<file path="src/rtl/nbody_sched_pkg.sv">
// Shared state encoding and default widths for the N-body step scheduler.
package nbody_sched_pkg;

    localparam int unsigned DEF_ADDR_LEN = 12;
    localparam int unsigned DEF_CYC_W    = 32;

    typedef enum logic [2:0] {
        ST_IDLE   = 3'd0,
        ST_FETCH  = 3'd1,
        ST_BCAST  = 3'd2,
        ST_UPDATE = 3'd3,
        ST_DONE   = 3'd4
    } state_e;

endpackage

</file>
<file path="src/rtl/sched_ack_collector.sv">
// Sticky per-town acknowledge capture; all_set also sees bits arriving this cycle.
module sched_ack_collector #(
    parameter int unsigned NUM_TOWNS = 4
) (
    input  logic                 clk,
    input  logic                 rst,
    input  logic                 clr,
    input  logic [NUM_TOWNS-1:0] bits,
    output logic                 all_set
);

    logic [NUM_TOWNS-1:0] seen_q;

    always_ff @(posedge clk) begin
        if (rst || clr) begin
            seen_q <= '0;
        end else begin
            seen_q <= seen_q | bits;
        end
    end

    assign all_set = &(seen_q | bits);

endmodule

</file>
<file path="src/rtl/nbody_step_scheduler.sv">
// Sequences one N-body timestep: visitor broadcast, town update, done report.
// Optional per-phase watchdog enabled by defining STEP_TIMEOUT_EN.
module nbody_step_scheduler
    import nbody_sched_pkg::*;
#(
    parameter int unsigned NUM_TOWNS      = 4,
    parameter int unsigned ADDR_LEN       = DEF_ADDR_LEN,
    parameter int unsigned CYC_W          = DEF_CYC_W,
    parameter int unsigned TIMEOUT_CYCLES = 65535
) (
    input  logic                 i_clk,
    input  logic                 i_rst,
    input  logic                 i_start,
    input  logic [ADDR_LEN-1:0]  i_num_visitors,
    output logic [ADDR_LEN-1:0]  o_visitor_addr,
    output logic                 o_visitor_valid,
    input  logic [NUM_TOWNS-1:0] i_town_ready,
    output logic                 o_last_visitor,
    output logic                 o_update_start,
    input  logic [NUM_TOWNS-1:0] i_update_done,
    output logic                 o_busy,
    output logic                 o_done,
    output logic [CYC_W-1:0]     o_step_cycles,
    output logic                 o_timeout
);

    // One extra bit keeps count-1 from wrapping when count is zero.
    localparam int unsigned CMP_W = ADDR_LEN + 1;

    state_e              state_q, state_d;
    logic [ADDR_LEN-1:0] addr_q, addr_d;
    logic [ADDR_LEN-1:0] count_q, count_d;
    logic [CYC_W-1:0]    cyc_q, cyc_d;
    logic                in_step, last_addr, upd_clr, upd_all;
    logic                valid_d, last_d, upd_start_d, busy_d, done_d;

    sched_ack_collector #(.NUM_TOWNS(NUM_TOWNS)) u_update_collector (
        .clk     (i_clk),
        .rst     (i_rst),
        .clr     (upd_clr),
        .bits    (i_update_done),
        .all_set (upd_all)
    );

`ifdef STEP_TIMEOUT_EN
    localparam int unsigned PH_W = $clog2(TIMEOUT_CYCLES + 1);

    logic [PH_W-1:0] phase_q;
    logic            phase_exp;
    logic            timeout_q, timeout_d;

    assign phase_exp = (phase_q == PH_W'(TIMEOUT_CYCLES - 1));

    // Phase watchdog restarts whenever BCAST or UPDATE is (re)entered.
    always_ff @(posedge i_clk) begin
        if (i_rst) begin
            phase_q   <= '0;
            timeout_q <= 1'b0;
        end else begin
            timeout_q <= timeout_d;
            if (state_d != state_q) begin
                phase_q <= '0;
            end else if (state_q == ST_BCAST || state_q == ST_UPDATE) begin
                phase_q <= phase_q + PH_W'(1);
            end
        end
    end

    assign o_timeout = timeout_q;
`else
    assign o_timeout = 1'b0;
`endif

    assign in_step   = (state_q == ST_FETCH) || (state_q == ST_BCAST) || (state_q == ST_UPDATE);
    assign last_addr = (CMP_W'(addr_q) == CMP_W'(count_q) - CMP_W'(1));

    always_comb begin
        state_d = state_q;
        addr_d  = addr_q;
        count_d = count_q;
        cyc_d   = cyc_q;
        upd_clr = 1'b0;
`ifdef STEP_TIMEOUT_EN
        timeout_d = timeout_q;
`endif
        if (in_step && (cyc_q != '1)) begin
            cyc_d = cyc_q + CYC_W'(1);
        end

        case (state_q)
            ST_IDLE, ST_DONE: begin
                if (i_start) begin
                    count_d = i_num_visitors;
                    addr_d  = '0;
                    cyc_d   = CYC_W'(1);
`ifdef STEP_TIMEOUT_EN
                    timeout_d = 1'b0;
`endif
                    state_d = (i_num_visitors == '0) ? ST_DONE : ST_FETCH;
                end
            end
            ST_FETCH: state_d = ST_BCAST;
            ST_BCAST: begin
                if (&i_town_ready) begin
                    if (last_addr) begin
                        state_d = ST_UPDATE;
                        upd_clr = 1'b1;
                    end else begin
                        addr_d  = addr_q + ADDR_LEN'(1);
                        state_d = ST_FETCH;
                    end
                end
`ifdef STEP_TIMEOUT_EN
                else if (phase_exp) begin
                    state_d   = ST_DONE;
                    timeout_d = 1'b1;
                end
`endif
            end
            ST_UPDATE: begin
                if (upd_all) begin
                    state_d = ST_DONE;
                end
`ifdef STEP_TIMEOUT_EN
                else if (phase_exp) begin
                    state_d   = ST_DONE;
                    timeout_d = 1'b1;
                end
`endif
            end
            default: state_d = ST_IDLE;
        endcase
    end

    // Outputs are registered from the next-state values.
    assign valid_d     = (state_d == ST_BCAST);
    assign last_d      = valid_d && (CMP_W'(addr_d) == CMP_W'(count_d) - CMP_W'(1));
    assign upd_start_d = (state_d == ST_UPDATE) && (state_q != ST_UPDATE);
    assign busy_d      = (state_d == ST_FETCH) || (state_d == ST_BCAST) || (state_d == ST_UPDATE);
    assign done_d      = (state_d == ST_DONE);

    always_ff @(posedge i_clk) begin
        if (i_rst) begin
            state_q         <= ST_IDLE;
            addr_q          <= '0;
            count_q         <= '0;
            cyc_q           <= '0;
            o_visitor_valid <= 1'b0;
            o_last_visitor  <= 1'b0;
            o_update_start  <= 1'b0;
            o_busy          <= 1'b0;
            o_done          <= 1'b0;
        end else begin
            state_q         <= state_d;
            addr_q          <= addr_d;
            count_q         <= count_d;
            cyc_q           <= cyc_d;
            o_visitor_valid <= valid_d;
            o_last_visitor  <= last_d;
            o_update_start  <= upd_start_d;
            o_busy          <= busy_d;
            o_done          <= done_d;
        end
    end

    assign o_visitor_addr = addr_q;
    assign o_step_cycles  = cyc_q;

endmodule

</file>
<file path="config.mk">
export PLATFORM = ihp-sg13g2
export DESIGN_NAME = nbody_step_scheduler
export DESIGN_NICKNAME = d
export VERILOG_FILES = /design/src/rtl/nbody_sched_pkg.sv /design/src/rtl/sched_ack_collector.sv /design/src/rtl/nbody_step_scheduler.sv
export SDC_FILE = /design/constraint.sdc
export NUM_CORES = 1
export LEC_CHECK = 0
export ABC_CLOCK_PERIOD_IN_PS = 5300
export BUFFER_PORTS_ARGS = -buffer_cell sg13g2_buf_2
export CORE_MARGIN = 24
export CORE_UTILIZATION = 38
export DETAILED_ROUTE_END_ITERATION = 7
export GPL_ROUTABILITY_DRIVEN = 0
export PLACE_DENSITY = 0.67
export SYNTH_ARGS = -nofsm -noshare
export SYNTH_HDL_FRONTEND = slang
export SYNTH_SLANG_ARGS = --single-unit
export TNS_END_PERCENT = 50
</file>
<file path="constraint.sdc">
create_clock -name i_clk -period 5.3 [get_ports i_clk]
set_clock_uncertainty 0.05 [all_clocks]
set_input_delay 0.53 -clock i_clk [delete_from_list [all_inputs] [get_ports i_clk]]
set_output_delay 0.53 -clock i_clk [all_outputs]
set_load 0.01 [all_outputs]
</file>
Word-level counts from Yosys, hierarchy flattened
Index checks and enable logic that the tools add are counted.

Bits in registers: 68. Latch bits: 0. Bits in writable memories: 0. Bits in read-only memories: 0. Input bits: 23. Output and inout port bits: 50. Logic and storage cells: 58. Memories: 0.

Add/sub/neg operators: 4. Multiply operators: 0. Divide/modulo/power cells: 0. $lt $le $gt $ge: 0. Equal/unequal tests: 12. Shift-type cells: 0. Muxes and demuxes: 18. Bitwise logic cells: 1. Reduce and logical (&&, ||, !) cells: 13.

Operators by type and width (number): $mux W32 (3); $mux W12 (5); $add A32 B1 Y32 const B (1); $ne A32 B32 Y1 const B (1); $eq A12 B13 Y1 (2); $sub A12 B1 Y13 const B (2); $pmux W12 S2 (1); $add A12 B1 Y12 const B (1); $eq A3 B2 Y1 const B (4); $logic_not A12 Y1 (1); $mux W3 (4); $pmux W3 S4 (1); $reduce_and A4 Y1 (2); $eq A3 B1 Y1 const B (2); $eq A3 B3 Y1 const B (2); $logic_or A1 B1 Y1 (5); $or A4 B4 Y4 (1); $logic_and A1 B1 Y1 (3); $logic_not A3 Y1 (1); $mux W1 (3); $ne A3 B2 Y1 const B (1); $mux W2 (1); $reduce_or A2 Y1 (1).

Logic depth before layout (Yosys ltp)
Gate-level depths: netlist of run 1.

Depth after elaboration: 8. Depth in mapped cells: 13.

By module
From an unflattened synthesis of run 1, not the netlist that was laid out.

Cells, all modules: 551. Area, all modules: 8173.8 um^2.

Modules (own cells, without submodules): nbody_step_scheduler (instances 1, cells each 537, area each 7876.2 um^2, sequential area each 3086.3 um^2); sched_ack_collector (instances 1, cells each 14, area each 297.6 um^2, sequential area each 196.0 um^2).

Worst setup path before layout of run 1
No wires, ideal clock.

Kind: input -> register. Start point: in i_num_visitors[1]. End point: reg o_last_visitor. Data arrival time: 1959 ps. Required time: 5115 ps. Slack: 3156 ps. Stages: 12. Path buffers: 2. Cell sequence: buf_8 nor4_2 nand4_1 or2_1 mux2_1 buf_4 xnor2_1 and3_1 mux4_1 nand2_1 a21o_1 nor4_2.

Longest elaborated chain between the ends: 6.

RTL lines: from (decl) (line nbody_step_scheduler.sv:14) `input logic [ADDR_LEN-1:0] i_num_visitors,`; parallel branches: the longest is 5 deep, another holds $sub A12 B1 Y13; $logic_and A1 B1 Y1 * (line nbody_step_scheduler.sv:137) `assign last_d = valid_d && (CMP_W'(addr_d) == CMP_W'(count_d) - CMP_W'(1));`; to (signal assigned) (line nbody_step_scheduler.sv:159) `o_last_visitor <= last_d;`; to (decl) (line nbody_step_scheduler.sv:18) `output logic o_last_visitor,`.

Mark *: on every way between the ends. A chain may end at the register's enable or synchronous reset.

Final worst setup path of run 1
Start point: reg count_q[0]. End point: reg o_last_visitor.

Longest elaborated chain between the ends: 7.

RTL lines: from (decl) (line nbody_step_scheduler.sv:32) `logic [ADDR_LEN-1:0] count_q, count_d;`; from (signal assigned) (line nbody_step_scheduler.sv:156) `count_q <= count_d;`; $sub A12 B1 Y13 (line nbody_step_scheduler.sv:75) `assign last_addr = (CMP_W'(addr_q) == CMP_W'(count_q) - CMP_W'(1));`; $eq A12 B13 Y1 (line nbody_step_scheduler.sv:75); $mux W12 or $mux W2 (tied branches) (line nbody_step_scheduler.sv:105) `if (last_addr) begin`; $mux W12 or $mux W3 (tied branches) (line nbody_step_scheduler.sv:104) `if (&i_town_ready) begin`; $pmux W12 S2 or $pmux W3 S4 (tied branches) (line nbody_step_scheduler.sv:90) `case (state_q)`; $eq A12 B13 Y1 or $eq A3 B2 Y1 (tied branches) (line nbody_step_scheduler.sv:137, nbody_step_scheduler.sv:136); $logic_and A1 B1 Y1 * (line nbody_step_scheduler.sv:137).

Mark *: on every way between the ends. The rest lies on a longest branch, timed or not.

==> results of run 1 <==
==> state kept, by name (all words and copies together), names as in the netlist <==
name,cells
o_step_cycles,32
count_q,12
o_visitor_addr,12
u_update_collector.seen_q,4
state_q,2
o_busy,1
o_done,1
o_last_visitor,1
o_update_start,1
o_visitor_valid,1
==> final timing paths <==
check | from | end | slack, ns | depth (start not counted)
min | o_step_cycles[31]$_SDFF_PP0_ | o_step_cycles[31]$_SDFF_PP0_ | 0.26 | 2
max | count_q[0]$_SDFF_PP0_ | o_last_visitor$_SDFF_PP0_ | 3.04 | 10
min reg2reg | o_step_cycles[31]$_SDFF_PP0_ | o_step_cycles[31]$_SDFF_PP0_ | 0.26 | 2
max reg2reg | count_q[0]$_SDFF_PP0_ | o_last_visitor$_SDFF_PP0_ | 3.04 | 10
==> cell type report <==
type	count	share of cell area
multi-input combinational	420	0.438
inverter	18	0.00996
clock buffer	17	0.0762
sequential	67	0.334
timing repair buffer	97	0.0847
tie	68	0.0502
clock inverter	13	0.00720
==> placed cells by master (no fill, tap or decap), types with 16 or more instances in the layout <==
cell,n
tiehi,67
nand2_1,57
buf_16,16
dfrbpq_1,67
and2_1,18
nand4_1,16
mux2_1,19
nand3_1,25
nor3_1,18
buf_1,26
xnor2_1,32
buf_2,71
o21ai_1,24
inv_1,31
xor2_1,23
nor2_1,81
a21oi_1,22
==> routing by layer <==
metal   global-route usage  part of all wire  up-vias
Metal5                   0                 0        -
Metal4             0.00168             0.038        0
Metal3              0.0951              0.42       98
Metal2               0.162              0.54     1805
Metal1                   -                 -     2116
==> cells by family (layout without fill, tap and decap cells) <==
family,after synthesis,after routing
flip-flops,67,67
AND/OR/NAND/NOR,282,282
buffers and inverters,56,145
other,2,68
multiplexers,20,20
AO/OA/AOI/OAI,63,63
XOR/XNOR,55,55
==> report_power, final <==
| group | internal (mW) | switching, mW |
|---|---|---|
| combinational | 0.0649 | 0.0942 |
| clock | 0.458 | 0.193 |
| sequential | 0.703 | 0.00978 |
| total | 1.23 | 0.297 |
==> worst min-delay path: stages (launching register included) <==
cell and delay, ns:
dfrbpq_1 0.18, a21oi_1 0.06, nor2_1 0.03
==> impl_metrics.env, run 1 <==
export IMPL_critPathSlowestCell="nand3_1"
export IMPL_timing_critical_path_cells="or4_1, o21ai_1, nand4_1, a22oi_1, nand3_1, nand4_1, xnor2_1, a22oi_1, nand3_1, nor4_2"
export IMPL_routed_wire_length_per_instance_um=24.1
export IMPL_syn_mean_instance_area_sq_um=14.7
export IMPL_placement_cell_area_sq_mm=0.00901
export IMPL_power_per_cell_area_mw_per_mm2=155
export IMPL_core_area_sq_mm=0.0203
export IMPL_grt_overflow_total=0
export IMPL_synth_area_mux_share=0.0476
export IMPL_maxSlewViolCount=0
export IMPL_slew_headroom=0.854
export IMPL_p_total_mw=1.52
export IMPL_synthesis_area_sq_mm=0.00804
export IMPL_detailroute_via_count=4019
export IMPL_timing_final_hold_violations=0
export IMPL_fillCellCount=1236
export IMPL_fin_ws_ns=3.04
export IMPL_post_synth_inst_count=545
export IMPL_crit_path_end_kind="register"
export IMPL_timing_critical_path_slowest_cell_delay_ns=0.34
export IMPL_yosys_area_share_xor_xnor=0.0994
export IMPL_setup_repair_after_global_routing_missed_its_margin="false"
export IMPL_cts_resized=0
export IMPL_ir_drop_v=0.00472
export IMPL_tritoncts_num_sinks=67
export IMPL_crit_type="register to register"
export IMPL_drive_gt1_frac=0.141
export IMPL_metal3RoutedLength_um=7140
export IMPL_cts_hold_buffers=0
export IMPL_grt_first_pass_wirelength_um=26700
export IMPL_min_tclk_post_route_ns=2.26
export IMPL_ys_top_cells_by_area="dfrbpq_1 41%, nor2_1 7.3%, xnor2_1 5.8%, nand2_1 5.1%, mux2_1 4.3%"
export IMPL_crit_family="simple AND/OR/NAND/NOR gates"
export IMPL_power_leakage_nw=694
export IMPL_htreeDepth=4
export IMPL_layout_cells_non_filler=700
export IMPL_clockRootBuffer="buf_8"
export IMPL_fmax_mhz=443
export IMPL_cts_tree="done"
export IMPL_path_buf_inv=0
export IMPL_report_final_setup_viol=0
export IMPL_initial_antenna_violation_count=0
export IMPL_worstPathRequired_ns=5.41
export IMPL_synth_top_cell_area_share=0.408
export IMPL_cts_setup_buffers=0
export IMPL_ys_dominant_reg_cell="dfrbpq_1"
export IMPL_route_metal4_wl_um=646
export IMPL_ys_warnings_count=1
export IMPL_wirelength_um=16900
export IMPL_drcViolationCount=0
export IMPL_preCtsSetupSlack_ns=2.83
export IMPL_multi_input_comb_area_sq_mm=0.00431
export IMPL_worst_setup_hold_path_clk_slew_ns=0.03
export IMPL_worst_hold_slack_ns=0.256
export IMPL_number_of_max_fanout_violations_in_the_final_report=1
export IMPL_yosysMostFrequentCell="nor2_1"
export IMPL_worstPathMaxFanout=8
export IMPL_cp_arrival_ns=2.36
export IMPL_first_iteration_detailed_routing_drc_count=262
export IMPL_synth_top_area_cell="dfrbpq_1"
export IMPL_clk_path_buf_depth=2
export IMPL_placed_cells=670
export IMPL_synth_compound_area_share=0.0769
export IMPL_hold_path_class="register to register"
export IMPL_placement_rows=37
export IMPL_syn2layout_area_growth_pct=22.4
export IMPL_start_util=0.396
export IMPL_timing_worst_slew_pin_value_ns=0.365
export IMPL_synthSimpleGateAreaFrac=0.312
export IMPL_dp_final_hpwl_um=13400
export IMPL_drt_pass1_iter_count=4
export IMPL_drt_metal2_wl_um=9090
export IMPL_ys_ff_latch=67
export IMPL_cts_buffers_inserted=17
export IMPL_worstSetupStartpointType="register"
export IMPL_maxCapViolCount=0
export IMPL_grt_pass1_vias=4048
export IMPL_well_tap_count=0
export IMPL_final_core_util=0.485
export IMPL_stdcell_area_sq_mm=0.00983
export IMPL_outcome="finished with violations"
export IMPL_fin_tns_setup_ns=0
export IMPL_dieWidth_um=193
export IMPL_violated_checks="max-fanout violations"
export IMPL_io_pins=73
export IMPL_finish_net_count=712
export IMPL_seq_area_sq_mm=0.00328
export IMPL_via_per_instance_ratio=5.74
export IMPL_antenna_diode_count=0
export IMPL_worst_skew_late_latency_ns=0.29
export IMPL_layout_worst_path_cycle_share=0.426
export IMPL_global_route_usage_total=0.0627
export IMPL_fp_dieArea_sq_mm=0.0374
export IMPL_synth_sequential_area_ratio=0.408
export IMPL_numPortBuffers=71
export IMPL_post_synth_num_cell_types=38
export IMPL_ant_nets=0
export IMPL_grt_max_degree=17
export IMPL_top_post_synthesis_cells_by_count="81 x nor2_1, 67 x dfrbpq_1, 57 x nand2_1"
export IMPL_dominant_combinational_cell_family_by_area_after_synthesis="simple AND/OR/NAND/NOR gates"
export IMPL_fp_dieH_um=193
(Power assumes the default switching activity.)
==> run 2: changes to the inputs <==
ABC_AREA = 1   (was unset)
ABC_CLOCK_PERIOD_IN_PS = 2300   (was 5300)
PLACE_DENSITY = 0.68   (was 0.67)
clock period = 2.3 ns   (was 5.3 ns; I/O delays follow)
==> impl_metrics.env, run 2 <==
export IMPL_placed_cells=720
export IMPL_number_of_max_fanout_violations_in_the_final_report=1
export IMPL_fillCellCount=1082
export IMPL_htreeDepth=4
export IMPL_maxSlewViolCount=0
export IMPL_metal3RoutedLength_um=6760
export IMPL_drcViolationCount=0
export IMPL_drt_metal2_wl_um=8960
export IMPL_crit_family="simple AND/OR/NAND/NOR gates"
export IMPL_global_route_usage_total=0.0632
export IMPL_cp_arrival_ns=2.64
export IMPL_syn_mean_instance_area_sq_um=13.6
export IMPL_report_final_setup_viol=3
export IMPL_power_per_cell_area_mw_per_mm2=298
export IMPL_placement_rows=35
export IMPL_routed_wire_length_per_instance_um=20.6
export IMPL_top_post_synthesis_cells_by_count="90 x nand2_1, 81 x nor2_1, 67 x dfrbpq_1"
export IMPL_dieWidth_um=185
export IMPL_worst_setup_hold_path_clk_slew_ns=0.04
export IMPL_cts_hold_buffers=0
export IMPL_synthesis_area_sq_mm=0.00711
export IMPL_ant_nets=0
export IMPL_slew_headroom=0.904
export IMPL_crit_type="register to register"
export IMPL_first_iteration_detailed_routing_drc_count=202
export IMPL_ys_top_cells_by_area="dfrbpq_1 46%, nand2_1 9.2%, nor2_1 8.3%, nand3_1 5.2%, inv_1 4.5%"
export IMPL_largest_reg_flops=32
export IMPL_final_common_cell="buf_1"
export IMPL_worstPathMaxFanout=3
export IMPL_hold_path_class="input pin to register"
export IMPL_initial_antenna_violation_count=0
export IMPL_route_metal4_wl_um=679
export IMPL_violated_checks="max-fanout violations, negative setup slack"
export IMPL_start_util=0.394
export IMPL_post_synth_num_cell_types=27
export IMPL_well_tap_count=0
export IMPL_timing_critical_path_cells="nor2_2, nand3_1, nor2_2, nand3_1, nor2_2, nand3_1, nand2_1, nand2_1, nor2_1, nor3_2, nand2_2, nand4_1, nor3_2, buf_2, nand3_1, buf_1, o21ai_1, nand2_1, nand2b_1, nand3_1, nor3_2, nand2_2, nor2_2"
export IMPL_r2r_start="count_q[1]$_SDFF_PP0_"
export IMPL_clk_path_buf_depth=2
export IMPL_maxCapViolCount=0
export IMPL_r2r_cell_count=23
export IMPL_crit_path_end_kind="register"
export IMPL_dp_final_hpwl_um=12700
export IMPL_via_per_instance_ratio=5.15
export IMPL_syn2layout_area_growth_pct=36.1
export IMPL_min_tclk_post_route_ns=2.47
export IMPL_io_pins=73
export IMPL_worst_skew_late_latency_ns=0.34
export IMPL_ir_drop_v=0.00588
export IMPL_hold_path_startpoint="i_rst"
export IMPL_synth_sequential_area_ratio=0.462
export IMPL_yosysMostFrequentCell="nand2_1"
export IMPL_grt_max_degree=17
export IMPL_fmax_mhz=406
export IMPL_ys_warnings_count=1
export IMPL_layout_worst_path_cycle_share=1.07
export IMPL_power_internal_mw=2.31
export IMPL_fp_dieArea_sq_mm=0.0341
export IMPL_fp_dieH_um=185
export IMPL_power_frac_clock=0.312
export IMPL_preCtsSetupSlack_ns=-0.106
export IMPL_critical_path_most_common_cell="nand3_1"
export IMPL_numPortBuffers=71
export IMPL_finish_net_count=809
export IMPL_post_synth_inst_count=524
export IMPL_ys_ff_latch=67
export IMPL_antenna_diode_count=0
export IMPL_tritoncts_num_sinks=67
export IMPL_switching_share=0.199
export IMPL_synth_top_cell_area_share=0.462
export IMPL_drt_pass1_iter_count=4
export IMPL_ys_dominant_reg_cell="dfrbpq_1"
export IMPL_grt_first_pass_wirelength_um=24500
export IMPL_combPwrFrac=0.120
export IMPL_power_leakage_nw=558
export IMPL_worstSetupStartpointType="register"
export IMPL_wirelength_um=16400
export IMPL_setup_repair_after_global_routing_missed_its_margin="true"
export IMPL_top_library_cells_by_usage_in_the_layout_fill_and_taps_aside="111 x buf_1, 76 x nor2_1, 76 x nand2_1, 75 x buf_2, 70 x inv_1"
export IMPL_timing_worst_slew_pin_value_ns=0.240
export IMPL_pwr_share_seq=0.568
export IMPL_drive_gt1_frac=0.199
export IMPL_core_area_sq_mm=0.0180
export IMPL_clockRootBuffer="buf_4"
export IMPL_timing_critical_path_slowest_cell_delay_ns=0.18
export IMPL_grt_overflow_total=0
export IMPL_cts_buffers_inserted=17
export IMPL_cts_tree="done"
export IMPL_multi_input_comb_area_sq_mm=0.00356
export IMPL_path_buf_inv=2
export IMPL_fin_ws_ns=-0.166
export IMPL_startpoint="count_q[1]$_SDFF_PP0_"
export IMPL_crit_cells=23
export IMPL_critPathSlowestCell="dfrbpq_1"
export IMPL_grt_pass1_vias=3917
export IMPL_net_switching_power_mw=0.574
export IMPL_seq_area_sq_mm=0.00330
export IMPL_synth_top_area_cell="dfrbpq_1"
export IMPL_hold_path_cell_count=2
export IMPL_outcome="finished with violations"
export IMPL_worstPathRequired_ns=2.47
export IMPL_layout_cells_non_filler=797
export IMPL_timing_final_hold_violations=0
export IMPL_detailroute_via_count=4104
[run 2: changes by cell type after synthesis, moves of 11 or more]
cell     before  now
a22oi_1      11    0
mux2_1       19    0
inv_1        18   59
nand3_1      25   41
nor3_1       18   31
and2_1       18    4
buf_1        26   11
nand2_1      57   90
xnor2_1      32   16
xor2_1       23    5
[run 2: stage by stage]
step	TNS, ns	hold slack, ns	cell area, sq um	util	total power, mW
2_1_floorplan	0	0.258	7590	-	1.87
3_3_place_gp	-0.0573	0.254	8690	0.482	1.98
3_5_place_dp	-0.106	0.261	8690	0.482	1.98
4_1_cts	-0.0549	0.0182	9180	0.509	2.90
5_1_grt	-2.07	0.00878	9670	0.536	3.01
6_report	-0.190	0.0342	9670	0.536	2.88
[run 2: kinds of logic after synthesis]
logic type	after synthesis	synth area share
AND/OR/NAND/NOR	324	0.386
AO/OA/AOI/OAI	39	0.0503
flip-flops	67	0.462
other	2	0.00204
XOR/XNOR	21	0.0429
buffers and inverters	71	0.0577
[run 2: worst register-to-register path: stages (launching register included)]
cell	delay, ns
dfrbpq_1	0.18
nor2_2	0.06
nand3_1	0.11
nor2_2	0.10
nand3_1	0.12
nor2_2	0.10
nand3_1	0.12
nand2_1	0.08
nand2_1	0.05
nor2_1	0.09
nor3_2	0.07
nand2_2	0.04
nand4_1	0.15
nor3_2	0.15
buf_2	0.12
nand3_1	0.12
buf_1	0.10
o21ai_1	0.05
nand2_1	0.10
nand2b_1	0.05
nand3_1	0.11
nor3_2	0.12
nand2_2	0.06
nor2_2	0.04
[run 2: cell type report]
type,count,share of cell area
Clock buffer,17,0.0405
Clock inverter,13,0.00731
Inverter,59,0.0336
Multi-Input combinational cell,384,0.368
Sequential cell,67,0.341
Tie cell,68,0.0510
Timing Repair Buffer,189,0.159
[run 2: what timing repair did]
action | 4_1_cts | 5_1_grt
resized for setup | 3 | 44
setup endpoints to repair | 1 | 21
pin swaps | 3 | 27
setup buffers | 1 | 46
gates cloned | 0 | 0
[run 2: worst paths after layout]
| kind | end | slack (ns) |
|---|---|---|
| max | o_last_visitor$_SDFF_PP0_ | -0.17 |
| min reg2reg | o_step_cycles[26]$_SDFF_PP0_ | 0.27 |
| min | state_q[1]$_SDFF_PP0_ | 0.03 |
| max reg2reg | o_last_visitor$_SDFF_PP0_ | -0.17 |
[run 2: power groups by stage]
| stage | Clock (mW) | Sequential, mW | Combinational (mW) |
|---|---|---|---|
| after floorplan | 0 | 1.65 | 0.224 |
| after global placement | 0 | 1.65 | 0.326 |
| after detailed placement | 0 | 1.65 | 0.333 |
| after CTS | 0.927 | 1.63 | 0.336 |
| after global routing | 0.984 | 1.64 | 0.388 |
| final | 0.900 | 1.64 | 0.345 |
[run 2: per-layer routing]
layer / share of wire / up-vias / GRT usage
Metal1: - / 2209 / -
Metal2: 0.55 / 1766 / 0.163
Metal3: 0.41 / 127 / 0.0966
Metal4: 0.041 / 2 / 0.000795
Metal5: 0.0016 / - / 0
==> run 3: changes to the inputs <==
ABC_CLOCK_PERIOD_IN_PS = 2900   (was 2300)
CORE_ASPECT_RATIO = 0.8   (was unset)
clock period = 2.9 ns   (was 2.3 ns; I/O delays follow)
==> impl_metrics.env, run 3 (synthesized netlist as in run 2, its figures left out) <==
export IMPL_worst_r2r_setup_slack_ns=0.25
export IMPL_outcome="finished with violations"
export IMPL_number_of_max_fanout_violations_in_the_final_report=1
export IMPL_tritoncts_num_sinks=67
export IMPL_final_core_util=0.510
export IMPL_fp_dieArea_sq_mm=0.0342
export IMPL_violated_checks="max-fanout violations"
export IMPL_detailroute_via_count=3705
export IMPL_hold_path_class="input pin to register"
export IMPL_maxSlewViolCount=0
export IMPL_placement_rows=31
export IMPL_drcViolationCount=0
export IMPL_cts_resized=0
export IMPL_cts_tree="done"
export IMPL_dp_final_hpwl_um=12300
export IMPL_well_tap_count=0
export IMPL_power_per_cell_area_mw_per_mm2=299
export IMPL_fin_tns_setup_ns=0
export IMPL_worst_skew_late_latency_ns=0.29
export IMPL_drive_gt1_frac=0.160
export IMPL_syn2layout_area_growth_pct=28.3
export IMPL_crit_type="register to register"
export IMPL_clk_path_buf_depth=2
export IMPL_worstSetupStartpointType="register"
export IMPL_worstPathRequired_ns=3.02
export IMPL_wirelength_um=15100
export IMPL_timing_final_hold_violations=0
export IMPL_hold_path_endpoint="o_done$_SDFF_PP0_"
export IMPL_drt_pass1_iter_count=4
export IMPL_numPortBuffers=71
export IMPL_report_final_setup_viol=0
export IMPL_clockRootBuffer="buf_8"
export IMPL_worstPathMaxFanout=5
export IMPL_layout_worst_path_cycle_share=0.912
export IMPL_fmax_mhz=378
export IMPL_hold_path_cell_count=2
export IMPL_core_area_sq_mm=0.0179
export IMPL_cts_buffers_inserted=17
export IMPL_min_tclk_post_route_ns=2.65
export IMPL_via_per_instance_ratio=5.30
export IMPL_start_util=0.398
export IMPL_timing_worst_slew_pin_value_ns=0.321
export IMPL_grt_overflow_total=0
export IMPL_setup_repair_after_global_routing_missed_its_margin="true"
export IMPL_slew_headroom=0.872
export IMPL_finish_net_count=711
export IMPL_largest_reg_flops=32
export IMPL_r2r_start="count_q[1]$_SDFF_PP0_"
export IMPL_io_pins=73
export IMPL_power_leakage_nw=594
export IMPL_global_route_usage_total=0.0601
export IMPL_htreeDepth=4
export IMPL_hold_path_startpoint="i_rst"
export IMPL_r2r_end="o_last_visitor$_SDFF_PP0_"
export IMPL_grt_pass1_vias=3779
export IMPL_antenna_diode_count=0
export IMPL_crit_path_end_kind="register"
export IMPL_grt_max_degree=17
export IMPL_maxCapViolCount=0
export IMPL_ant_nets=0
export IMPL_cp_arrival_ns=2.77
export IMPL_grt_first_pass_wirelength_um=23500
export IMPL_final_common_cell="nand2_1"
export IMPL_initial_antenna_violation_count=0
export IMPL_routed_wire_length_per_instance_um=21.6
export IMPL_top_library_cells_by_usage_in_the_layout_fill_and_taps_aside="90 x nand2_1, 81 x nor2_1, 72 x inv_1, 72 x buf_2"
export IMPL_r2r_cell_count=22
export IMPL_dieWidth_um=201
export IMPL_ir_drop_v=0.00890
export IMPL_fp_dieH_um=170
export IMPL_first_iteration_detailed_routing_drc_count=178
export IMPL_worst_setup_hold_path_clk_slew_ns=0.03
==> run 3: cell count changes in the layout (fill, tap and decap cells not counted), moves of 8 or more <==
cell	previous run	this run
dfrbpq_2	8	0
nand2_1	76	90
nand2_2	22	8
buf_8	17	1
buf_16	0	16
dfrbpq_1	59	67
buf_1	111	17
==> run 3: critical path, stage by stage, from the launching register on <==
cell and delay [ns]:
dfrbpq_1 0.22, nor2_2 0.12, nand3_1 0.13, nor2_2 0.09, nand3_1 0.15, nor2_2 0.11
nand4_1 0.22, nand2_2 0.07, xnor2_1 0.10, nor2_2 0.06, nand2_2 0.05, nand4_1 0.09
buf_2 0.12, nor3_2 0.13, nand4_1 0.14, buf_4 0.11, nor2_2 0.06, nand3_1 0.15
nand2_1 0.07, nand2_1 0.05, nand2_1 0.04, nand3_1 0.11, nor2_2 0.07
==> run 3: how the worst max path moves through the flow <==
| stage | from | end | slack, ns | cells after the start |
|---|---|---|---|---|
| CTS | count_q[1]$_SDFF_PP0_ | o_last_visitor$_SDFF_PP0_ | 0.07 | 20 |
| finish | count_q[1]$_SDFF_PP0_ | o_last_visitor$_SDFF_PP0_ | 0.25 | 22 |
| global placement | count_q[1]$_SDFF_PP0_ | o_last_visitor$_SDFF_PP0_ | 0.27 | 18 |
| global route | o_step_cycles[25]$_SDFF_PP0_ | o_step_cycles[27]$_SDFF_PP0_ | -0.08 | 21 |
| floorplan | count_q[1]$_SDFF_PP0_ | o_last_visitor$_SDFF_PP0_ | 0.62 | 20 |
| detailed placement | count_q[1]$_SDFF_PP0_ | o_last_visitor$_SDFF_PP0_ | 0.11 | 20 |
==> run 3: power breakdown <==
part | switching, mW | internal, mW | total, mW
clock | 0.347 | 0.837 | 1.18
combinational | 0.150 | 0.0940 | 0.244
sequential | 0.0135 | 1.29 | 1.30
total | 0.510 | 2.22 | 2.73
==> run 3: timing repair <==
action / in CTS / in global routing
hold buffers: 0 / 0
setup buffers: 0 / 4
endpoints found under the hold margin: 0 / 0
setup endpoints to repair: 0 / 2
==> run 3: cell type report <==
cell class                      instances  area [sq um]
Clock inverter                         13          70.8
Fill cell                            1054          8760
Tie cell                               68           494
Multi-Input combinational cell        384          3400
Clock buffer                           17           749
Inverter                               59           321
Sequential cell                        67          3280
Timing Repair Buffer                   91           806
==> run 3: metrics by stage <==
step / total power, mW / area [sq um] / cells / setup WS (ns) / hold WS [ns]
floorplan: 1.49 / 7590 / 590 / 0.622 / 0.258
global placement: 1.55 / 8260 / 665 / 0.271 / 0.250
detailed placement: 1.55 / 8260 / 665 / 0.108 / 0.257
CTS: 2.75 / 9080 / 695 / 0.0685 / 0.0894
global route: 2.82 / 9130 / 699 / -0.0751 / 0.101
finish: 2.73 / 9130 / 699 / 0.254 / 0.122
==> run 3: layer usage <==
layer | wire length [um] | track usage | part of all wire
Metal2 | 7820 | 0.139 | 0.52
Metal3 | 7100 | 0.105 | 0.47
Metal4 | 152 | 0 | 0.010
Metal5 | 0 | 0 | 0
